--- config.mk ---
export PLATFORM = ihp-sg13g2
export DESIGN_NAME = multicycle_control_unit
export DESIGN_NICKNAME = d
export VERILOG_FILES = /design/src/rtl/fe_pkg.sv /design/src/rtl/bus_wait_timer.sv /design/src/rtl/multicycle_control_unit.sv
export SDC_FILE = /design/constraint.sdc
export NUM_CORES = 1
export LEC_CHECK = 0
export BUFFER_PORTS_ARGS = -buffer_cell sg13g2_buf_2
export CAP_MARGIN = 5
export CORE_UTILIZATION = 29
export DETAILED_ROUTE_END_ITERATION = 16
export GPL_TIMING_DRIVEN = 0
export HOLD_SLACK_MARGIN = 0.12
export PLACE_DENSITY_LB_ADDON = 0.15
export SYNTH_ARGS = -nofsm -noshare
export SYNTH_HDL_FRONTEND = slang
export SYNTH_HIERARCHICAL = 1
export SYNTH_SLANG_ARGS = --single-unit
export TNS_END_PERCENT = 1
--- constraint.sdc ---
create_clock -name clk -period 2.1 [get_ports clk]
set_input_delay 0 -clock clk [delete_from_list [all_inputs] [get_ports clk]]
set_output_delay 0 -clock clk [all_outputs]
set_load 0.01 [all_outputs]
--- src/rtl/fe_pkg.sv ---
// Shared front-end types: RV32I major opcodes, control-unit states and an
// opcode classifier used by the multi-cycle sequencer.
package fe_pkg;

    typedef enum logic [6:0] {
        R_TYPE      = 7'b0110011,
        I_TYPE      = 7'b0010011,
        I_LOAD_TYPE = 7'b0000011,
        I_JALR_TYPE = 7'b1100111,
        S_TYPE      = 7'b0100011,
        B_TYPE      = 7'b1100011,
        U_LUI_TYPE  = 7'b0110111,
        U_AUI_TYPE  = 7'b0010111,
        J_TYPE      = 7'b1101111
    } RV32I_OPCODE_t;

    typedef enum logic [2:0] {
        FETCH,
        DECODE,
        EXEC,
        MEM,
        WB,
        FAULT
    } cu_state_t;

    typedef enum logic [2:0] {
        OPC_WB,
        OPC_LOAD,
        OPC_STORE,
        OPC_BRANCH,
        OPC_ILLEGAL
    } op_class_t;

    function automatic op_class_t classify(RV32I_OPCODE_t op);
        case (op)
            I_LOAD_TYPE: return OPC_LOAD;
            S_TYPE:      return OPC_STORE;
            B_TYPE:      return OPC_BRANCH;
            R_TYPE, I_TYPE, U_LUI_TYPE, U_AUI_TYPE,
            J_TYPE, I_JALR_TYPE: return OPC_WB;
            default:     return OPC_ILLEGAL;
        endcase
    endfunction

endpackage

--- src/rtl/bus_wait_timer.sv ---
// Counts consecutive unanswered bus-request cycles; expired flags the last
// permissible wait cycle so the sequencer can fault on it.
module bus_wait_timer #(
    parameter int unsigned TIMEOUT_CYCLES = 16
) (
    input  logic clk,
    input  logic rst,
    input  logic clear,
    input  logic count_en,
    output logic expired
);

    localparam int unsigned CNT_W = $clog2(TIMEOUT_CYCLES);

    logic [CNT_W-1:0] count;

    always_ff @(posedge clk) begin
        if (rst || clear)
            count <= '0;
        else if (count_en)
            count <= count + CNT_W'(1);
    end

    always_comb expired = (count == CNT_W'(TIMEOUT_CYCLES - 1));

endmodule

--- src/rtl/multicycle_control_unit.sv ---
// Multi-cycle RV32I control sequencer: FETCH/DECODE/EXEC/MEM/WB over a shared
// ready-handshake bus, with bus-wait timeout, sticky fault and retire counter.
module multicycle_control_unit
    import fe_pkg::*;
#(
    parameter int unsigned TIMEOUT_CYCLES = 16,
    parameter int unsigned RETIRE_CNT_W   = 32
) (
    input  logic                    clk,
    input  logic                    rst,
    input  RV32I_OPCODE_t           opcode,
    input  logic                    bus_ready,
    input  logic                    halt,
    output logic                    bus_rden,
    output logic                    bus_wren,
    output logic                    bus_ifetch,
    output logic                    ir_wren,
    output logic                    pc_wren,
    output logic                    rf_wren,
    output logic                    bus_fault,
    output logic [RETIRE_CNT_W-1:0] retired_count,
    output cu_state_t               state
);

    op_class_t op_class;
    logic      req_active;
    logic      expired;

    always_comb begin
        op_class   = classify(opcode);
        req_active = ((state == FETCH) && !halt) || (state == MEM);
    end

    // Clearing whenever no request is pending gives a zero count on every
    // entry to FETCH or MEM without tracking the transitions explicitly.
    bus_wait_timer #(
        .TIMEOUT_CYCLES(TIMEOUT_CYCLES)
    ) u_timer (
        .clk     (clk),
        .rst     (rst),
        .clear   (!req_active || bus_ready),
        .count_en(req_active && !bus_ready),
        .expired (expired)
    );

    always_ff @(posedge clk) begin
        if (rst) begin
            state <= FETCH;
        end else begin
            case (state)
                FETCH: begin
                    if (!halt) begin
                        if (bus_ready)    state <= DECODE;
                        else if (expired) state <= FAULT;
                    end
                end
                DECODE: state <= EXEC;
                EXEC: begin
                    case (op_class)
                        OPC_LOAD, OPC_STORE: state <= MEM;
                        OPC_BRANCH:          state <= FETCH;
                        OPC_WB:              state <= WB;
                        default:             state <= FAULT;
                    endcase
                end
                MEM: begin
                    if (bus_ready)    state <= (op_class == OPC_STORE) ? FETCH : WB;
                    else if (expired) state <= FAULT;
                end
                WB:      state <= FETCH;
                default: state <= FAULT;
            endcase
        end
    end

    always_comb begin
        bus_rden   = 1'b0;
        bus_wren   = 1'b0;
        bus_ifetch = 1'b0;
        ir_wren    = 1'b0;
        pc_wren    = 1'b0;
        rf_wren    = 1'b0;
        if (!rst) begin
            case (state)
                FETCH: begin
                    if (!halt) begin
                        bus_rden   = 1'b1;
                        bus_ifetch = 1'b1;
                        ir_wren    = bus_ready;
                    end
                end
                EXEC: pc_wren = (op_class == OPC_BRANCH);
                MEM: begin
                    if (op_class == OPC_STORE) begin
                        bus_wren = 1'b1;
                        pc_wren  = bus_ready;
                    end else begin
                        bus_rden = 1'b1;
                    end
                end
                WB: begin
                    rf_wren = 1'b1;
                    pc_wren = 1'b1;
                end
                default: ;
            endcase
        end
        bus_fault = (state == FAULT);
    end

    always_ff @(posedge clk) begin
        if (rst)
            retired_count <= '0;
        else if (pc_wren)
            retired_count <= retired_count + RETIRE_CNT_W'(1);
    end

endmodule

==> results of run 1 <==
## layer usage
metal | up-vias | part of all wire [%]
Metal3 | 22 | 43
Metal1 | 1220 | -
Metal5 | - | 0
Metal2 | 944 | 56
Metal4 | 0 | 1.1
## registers in the layout (all words and copies together) (netlist names)
signal / cells
u_timer/count: 4
state: 3
retired_count: 32
## path summary, 6_finish.rpt
| path | start | endpoint | slack (ns) | depth (start not counted) |
|---|---|---|---|---|
| worst min-delay path | opcode[3] | state[0]$_SDFFE_PP0P_ | 0.14 | 5 |
| worst max register to register | state[2]$_SDFFE_PP0P_ | retired_count[21]$_SDFFE_PP0P_ | 0.26 | 12 |
| worst max-delay path | state[2]$_SDFFE_PP0P_ | retired_count[21]$_SDFFE_PP0P_ | 0.26 | 12 |
| worst min register to register | retired_count[31]$_SDFFE_PP0P_ | retired_count[31]$_SDFFE_PP0P_ | 0.32 | 2 |
## power groups by stage
| stage | Sequential (uW) | Combinational, uW | Clock (uW) |
|---|---|---|---|
| floorplan | 1030 | 52.6 | 0 |
| global placement | 1030 | 84.6 | 0 |
| detailed placement | 1030 | 92.2 | 0 |
| CTS | 1010 | 99.8 | 362 |
| global route | 1010 | 112 | 390 |
| finish | 1010 | 99.5 | 346 |
## synthesized netlist by cell type (5+ instances only)
master and number:
inv_1 8, nand2_1 9, mux2_1 5, nand2b_1 6, buf_2 7, dfrbpq_1 39
nor3_1 10, or3_1 24, nor2b_1 6, nand4_1 15, a21oi_1 28, buf_1 7
and2_1 11, nand3_1 12, and4_1 7, o21ai_1 28, nor2_1 15
## cell families after synthesis
family / Yosys count / synth area share (%)
AOI/OAI and AO/OA: 60 / 13.1
xor gates and xnor gates: 5 / 1.70
buffers and inverters: 25 / 4.72
DFF: 39 / 44.8
muxes: 5 / 2.13
other: 2 / 0.340
and+or+nand+nor: 135 / 33.2
## worst register-to-register path: stages (launching register included)
cell and delay [ns]:
dfrbpq_1 0.18, buf_2 0.08, buf_1 0.14, nor2_1 0.09
and3_1 0.10, a221oi_1 0.17, buf_2 0.14, buf_4 0.10
buf_1 0.18, buf_4 0.16, buf_1 0.18, o21ai_1 0.11
a21oi_1 0.08
## through the flow
stage | total power, uW | worst slack [ns]
3_3_place_gp | 1110 | 0.590
3_5_place_dp | 1120 | 0.253
4_1_cts | 1470 | 0.228
6_report | 1460 | 0.259
5_1_grt | 1510 | 0.0134
2_1_floorplan | 1080 | 0.846
## cell type report
type / count / area, um2 / share of cell area [%]
Multi-Input combinational cell: 205 / 2140 / 39.8
Buffer: 17 / 158 / 2.93
Tie cell: 39 / 283 / 5.26
Sequential cell: 39 / 1910 / 35.5
Clock inverter: 1 / 5.44 / 0.101
Inverter: 8 / 43.5 / 0.809
Timing Repair Buffer: 76 / 709 / 13.2
Clock buffer: 9 / 131 / 2.43
==> summary.md, run 1 <==
| Metric | Value |
|---|---|
| Initial core utilization | a little under a third |
| Post-synth top flop | dfrbpq_1 |
| Top Ports | 53 |
| Crit path max-delay family | buffers and inverters |
| GR peak layer | Metal2 |
| Net Sw Frac | 17.1% |
| WL Metal4 | 99 um |
| PostCTS Resize Cnt | 0 |
| Clock tree sinks | 39 |
| Largest net degree at the start of global routing | 9 |
| Outcome | complete, no violations |
| Buffers & Inverters on Critical Path | 7 |
| Crit-path max cell delay | 0.18 ns |
| Min Tclk post-route | 1.84 ns |
| Largest cells by area after synthesis | dfrbpq_1 45%, or3_1 7.1%, a21oi_1 6.0% |
| Power per standard cell area | 271 mW/mm2 |
| Tcrit/Tclk final | 87.7% |
| Crit Path Max Fanout | 8 |
| CTS tree | built |
| Max-fanout violation count | 0 |
| Unrepaired setup endpoints after global routing | false |
| Cell Area, Placed | about 0.005 mm2 |
| Setup TNS | 0 ns |
| Final std cells w/o fill | 394 |
| Maximum clock path buffer count | 2 |
| Commonest non-fill, non-tap cell in the layout | buf_2 |
| Flops & latches, synth | 39 |
| Max VDD drop | 4090 uV |
| Yosys warns | 4 |
| Hold_ws | 0.143 ns |
| Wire length on Metal3 | 3.96 mm |
| Area Growth Syn to Fin | 26.1% |
| Clock Power Share | 23.7% |
| Hold Path Class | in2reg |
| Pre-Repair DR Iteration Count | 4 |
| Core area | 0.0142 mm2 |
| Final Max Slew Viols | 0 |
| Average wire per standard cell | 23.4 um |
| Final ANT Viol Nets | 0 |
| Leakage power | 0.568 uW |
| Worst setup EP type | register |
| P_sw | between 200 and 250 uW |
| Combinational Power Share | 6.8% |
| CTS buffer count | 9 |
| Vias/cell | 5.55 |
| Post-layout net count | 406 |
| Vias in the first global route | 2318 |
| Worst Path Required | 2.20 ns |
| GRT overflow | 0 |
| Critical Path Most Common Cell | buf_1 |
| Cells after Synth | 271 |
| Total detailed-routing wirelength | 9.21 mm |
| Chip width | around 160 um |
| Rows | 31 |
| Synth top area share | 44.8% |
| Slowest cell on the critical path | dfrbpq_1 |
| Total GRT Usage | under 10% |
| Ant diodes | 0 |
| Worst slew pin tran | roughly 0.29 ns |
| Port Buf Inserts | 52 |
| Dominant cell type by area after synthesis | dfrbpq_1 |
| First-pass GRT wire length | 14.8 mm |
| CP Launch Type | register |
| Peak Freq | 543 MHz |
| Metal4 Use GR | 0% |
| Fillers | roughly 930 |
| Flop pwr share | 69.4% |
| Finish-stage setup viols | 0 |
| Fin util | 38.0% |
| Tap Cells | 0 |
| Clk Tree Root Cell | buf_4 |
| Wire length on Metal2 | 5.16 mm |
| Starting DRC count in detailed routing | ~130 |
| Share of layout cells above drive strength 1 | 19.5% |
| Max cap viols | 0 |
| Detailed placer's ending HPWL | 7.14 mm |
| Die area | 0.0244 mm2 |
| Max_slew headroom | 88.6% |
| Mean Syn Cell Area | 15.7 um2 |
| Internal power | 1210 uW |
| Metal2 Track Usage GR | between 10% and 20% |
| Metal3 usage | under 10% |
| RD Place Congestion | 0.472 |
| Depth of the CTS H-tree | 3 |
| Clock latency on the worst-skew pair | around 0.23 ns |
| Clk slew on worst S/H paths | 0.05 ns |
| Synthesized area | 0.00427 mm2 |
| Crit Path Category | reg2reg |
| Crit-path cells | buf_2 > buf_1 > nor2_1 > and3_1 > a221oi_1 > buf_2 > buf_4 > buf_1 > buf_4 > buf_1 > o21ai_1 > a21oi_1 |
| Post-route DRC | 0 |
| Hold_buf cts | 7 |
| Netlist cell types | 31 |
| Initial antenna violation count | 0 |
| Final Hold Fails | 0 |
| Worst Path Arrival | approximately 1.9 ns |
| Post-CTS setup buffers | 0 |
| Inst Count DP | around 380 |
| Worst clock skew | 0.00565 ns |
| Most frequent cells in the layout | 59 x buf_2, 39 x dfrbpq_1, 39 x tiehi |
| Register area share after synthesis | 44.8% |
| Via Count | between 2000 and 2500 |
| Fin area | 0.00538 mm2 |
| Die span in y | ~160 um |
No activity file was read; power rests on OpenSTA's default activity.
==> run 2, diff against run 1 <==
--- a/config.mk
+++ b/config.mk
@@ -8,10 +8,12 @@
 export BUFFER_PORTS_ARGS = -buffer_cell sg13g2_buf_2
 export CAP_MARGIN = 5
 export CORE_UTILIZATION = 29
+export CTS_BUF_LIST = sg13g2_buf_8 sg13g2_buf_16
 export DETAILED_ROUTE_END_ITERATION = 16
 export GPL_TIMING_DRIVEN = 0
 export HOLD_SLACK_MARGIN = 0.12
 export PLACE_DENSITY_LB_ADDON = 0.15
+export RECOVER_POWER = 25
 export SYNTH_ARGS = -nofsm -noshare
 export SYNTH_HDL_FRONTEND = slang
 export SYNTH_HIERARCHICAL = 1
==> summary.md, run 2 (synthesis results as in run 1) <==
| Metric | Value |
|---|---|
| Outcome | complete, no violations |
| Largest reg by FF count | retired_count |
| Post-route DRC | 0 |
| Crit path max-delay family | buffers and inverters |
| Vias in the first global route | 2311 |
| Initial core utilization | 30.1% |
| Largest net degree at the start of global routing | 9 |
| Regs by FF count | retired_count: 32 flops, u_timer/count: 4 flops, state: 3 flops |
| Worst clock skew | between 0.002 and 0.0025 ns |
| Via Count | roughly 2200 |
| Crit-path max cell delay | roughly 0.34 ns |
| Worst Path Arrival | 1.87 ns |
| Cell depth of the worst min-delay path | 5 |
| Share of layout cells above drive strength 1 | 14.5% |
| CTS tree | built |
| Clk Tree Root Cell | buf_8 |
| Tap Cells | 0 |
| Maximum clock path buffer count | 2 |
| Most frequent cells in the layout | 44 x buf_1, 39 x buf_2, 39 x dfrbpq_1, 39 x tiehi |
| Chip width | 156 um |
| Hold_sp | opcode[0] |
| GRT overflow | 0 |
| Finish-stage setup viols | 0 |
| Hold_buf cts | 5 |
| Post-layout net count | 404 |
| Area Growth Syn to Fin | 26.4% |
| Hold_ws | 0.134 ns |
| Final Max Slew Viols | 0 |
| Worst slew pin tran | 0.290 ns |
| Wire length on Metal3 | ~4.0 mm |
| Hold Path Class | in2reg |
| Buffers & Inverters on Critical Path | 8 |
| CTS buffer count | 9 |
| Max cap viols | 0 |
| Tcrit/Tclk final | 87.2% |
| Fin area | 0.00539 mm2 |
| First-pass GRT wire length | 14.8 mm |
| Port Buf Inserts | 52 |
| RD Place Congestion | 0.472 |
| Die area | 0.0244 mm2 |
| Unrepaired setup endpoints after global routing | false |
| Pre-Repair DR Iteration Count | 4 |
| Total detailed-routing wirelength | 9.21 mm |
| Final Hold Fails | 0 |
| Crit-path cells | dlygate4sd3_1 > buf_2 > buf_1 > nor2_1 > and3_1 > a221oi_1 > buf_2 > buf_4 > buf_1 > buf_4 > buf_1 > o21ai_1 > a21oi_1 |
| Rows | 31 |
| Die span in y | 156 um |
| Clk slew on worst S/H paths | 0.03 ns |
| Slowest cell on the critical path | dlygate4sd3_1 |
| Top Ports | 53 |
| Clock latency on the worst-skew pair | 0.17 ns |
| CP Launch Type | primary input |
| Final ANT Viol Nets | 0 |
| Max_slew headroom | 88.4% |
| Average wire per standard cell | 23.5 um |
| Cell Area, Placed | 0.00513 mm2 |
| Post-CTS setup buffers | 0 |
| WL Metal4 | around 57 um |
| Worst reg2reg path depth | 12 |
| Flop2flop setup slack | 0.27 ns |
| Setup TNS | 0 ns |
| Crit Path Max Fanout | 8 |
| Worst setup EP type | register |
| Clock tree sinks | 39 |
| Initial antenna violation count | 0 |
| Depth of the CTS H-tree | 3 |
| Max VDD drop | around 6500 uV |
| Wire length on Metal2 | 5.18 mm |
| Critical Path Start | rst |
| Max reg flops | 32 |
| Detailed placer's ending HPWL | 7.14 mm |
| Vias/cell | ~5.6 |
| Core area | roughly 0.014 mm2 |
| Worst Path Required | 2.14 ns |
| Cell count along the critical path | 13 |
| Peak Freq | 546 MHz |
| Ant diodes | 0 |
| Commonest non-fill, non-tap cell in the layout | buf_1 |
| Crit Path Category | in2reg |
| PostCTS Resize Cnt | 0 |
| Leakage power | 0.567 uW |
| Min Tclk post-route | 1.83 ns |
| Total GRT Usage | about 5.3% |
| Critical Path Most Common Cell | buf_1 |
| Starting DRC count in detailed routing | 102 |
| Max-fanout violation count | 0 |
| FF-to-FF Start | state[2]$_SDFFE_PP0P_ |
| Power per standard cell area | 304 mW/mm2 |
-- run 2: cell count changes in the layout (fill, tap and decap cells not counted) --
cell / change
buf_1: +20
buf_4: -9
buf_8: +9
buf_2: -20
dlygate4sd3_1: -2
-- run 2: stage by stage --
stage	std cells	setup slack, ns	util (%)	power (uW)
finish	392	0.269	38.0	1640
CTS	392	0.230	38.3	1660
global placement	360	0.590	35.3	1110
floorplan	308	0.846	-	1080
detailed placement	377	0.253	36.2	1120
global route	392	0.0237	38.0	1700
-- run 2: worst reg2reg max path: stages, from the launching register on --
cell and delay [ns]:
dfrbpq_1 0.17, buf_2 0.07, buf_1 0.14, nor2_1 0.09, and3_1 0.10, a221oi_1 0.17
buf_2 0.14, buf_4 0.10, buf_1 0.18, buf_4 0.16, buf_1 0.18, o21ai_1 0.11
a21oi_1 0.08
-- run 2: area by class of cell --
cell class,count,area [um2]
Tie cell,39,283
Sequential cell,39,1910
Inverter,8,43.5
Timing Repair Buffer,74,640
Clock inverter,1,5.44
Buffer,17,158
Fill cell,931,8780
Multi-Input combinational cell,205,2140
Clock buffer,9,212
-- run 2: report_power, final --
part | switching (uW) | internal [uW]
sequential | 3.18 | 1010
clock | 211 | 316
combinational | 58.9 | 37.6
total | 273 | 1370
-- run 2: worst paths after layout --
kind	endpoint
min	state[1]$_SDFFE_PP0P_
max reg2reg	retired_count[21]$_SDFFE_PP0P_
min reg2reg	retired_count[31]$_SDFFE_PP0P_
max	retired_count[21]$_SDFFE_PP0P_
-- run 2: per-layer routing --
| metal | GRT usage (%) | up-vias | part of all wire [%] |
|---|---|---|---|
| Metal1 | - | 1216 | - |
| Metal2 | 13.5 | 947 | 56 |
| Metal3 | 8.38 | 13 | 43 |
| Metal4 | 0 | 0 | 0.62 |
| Metal5 | 0 | - | 0 |
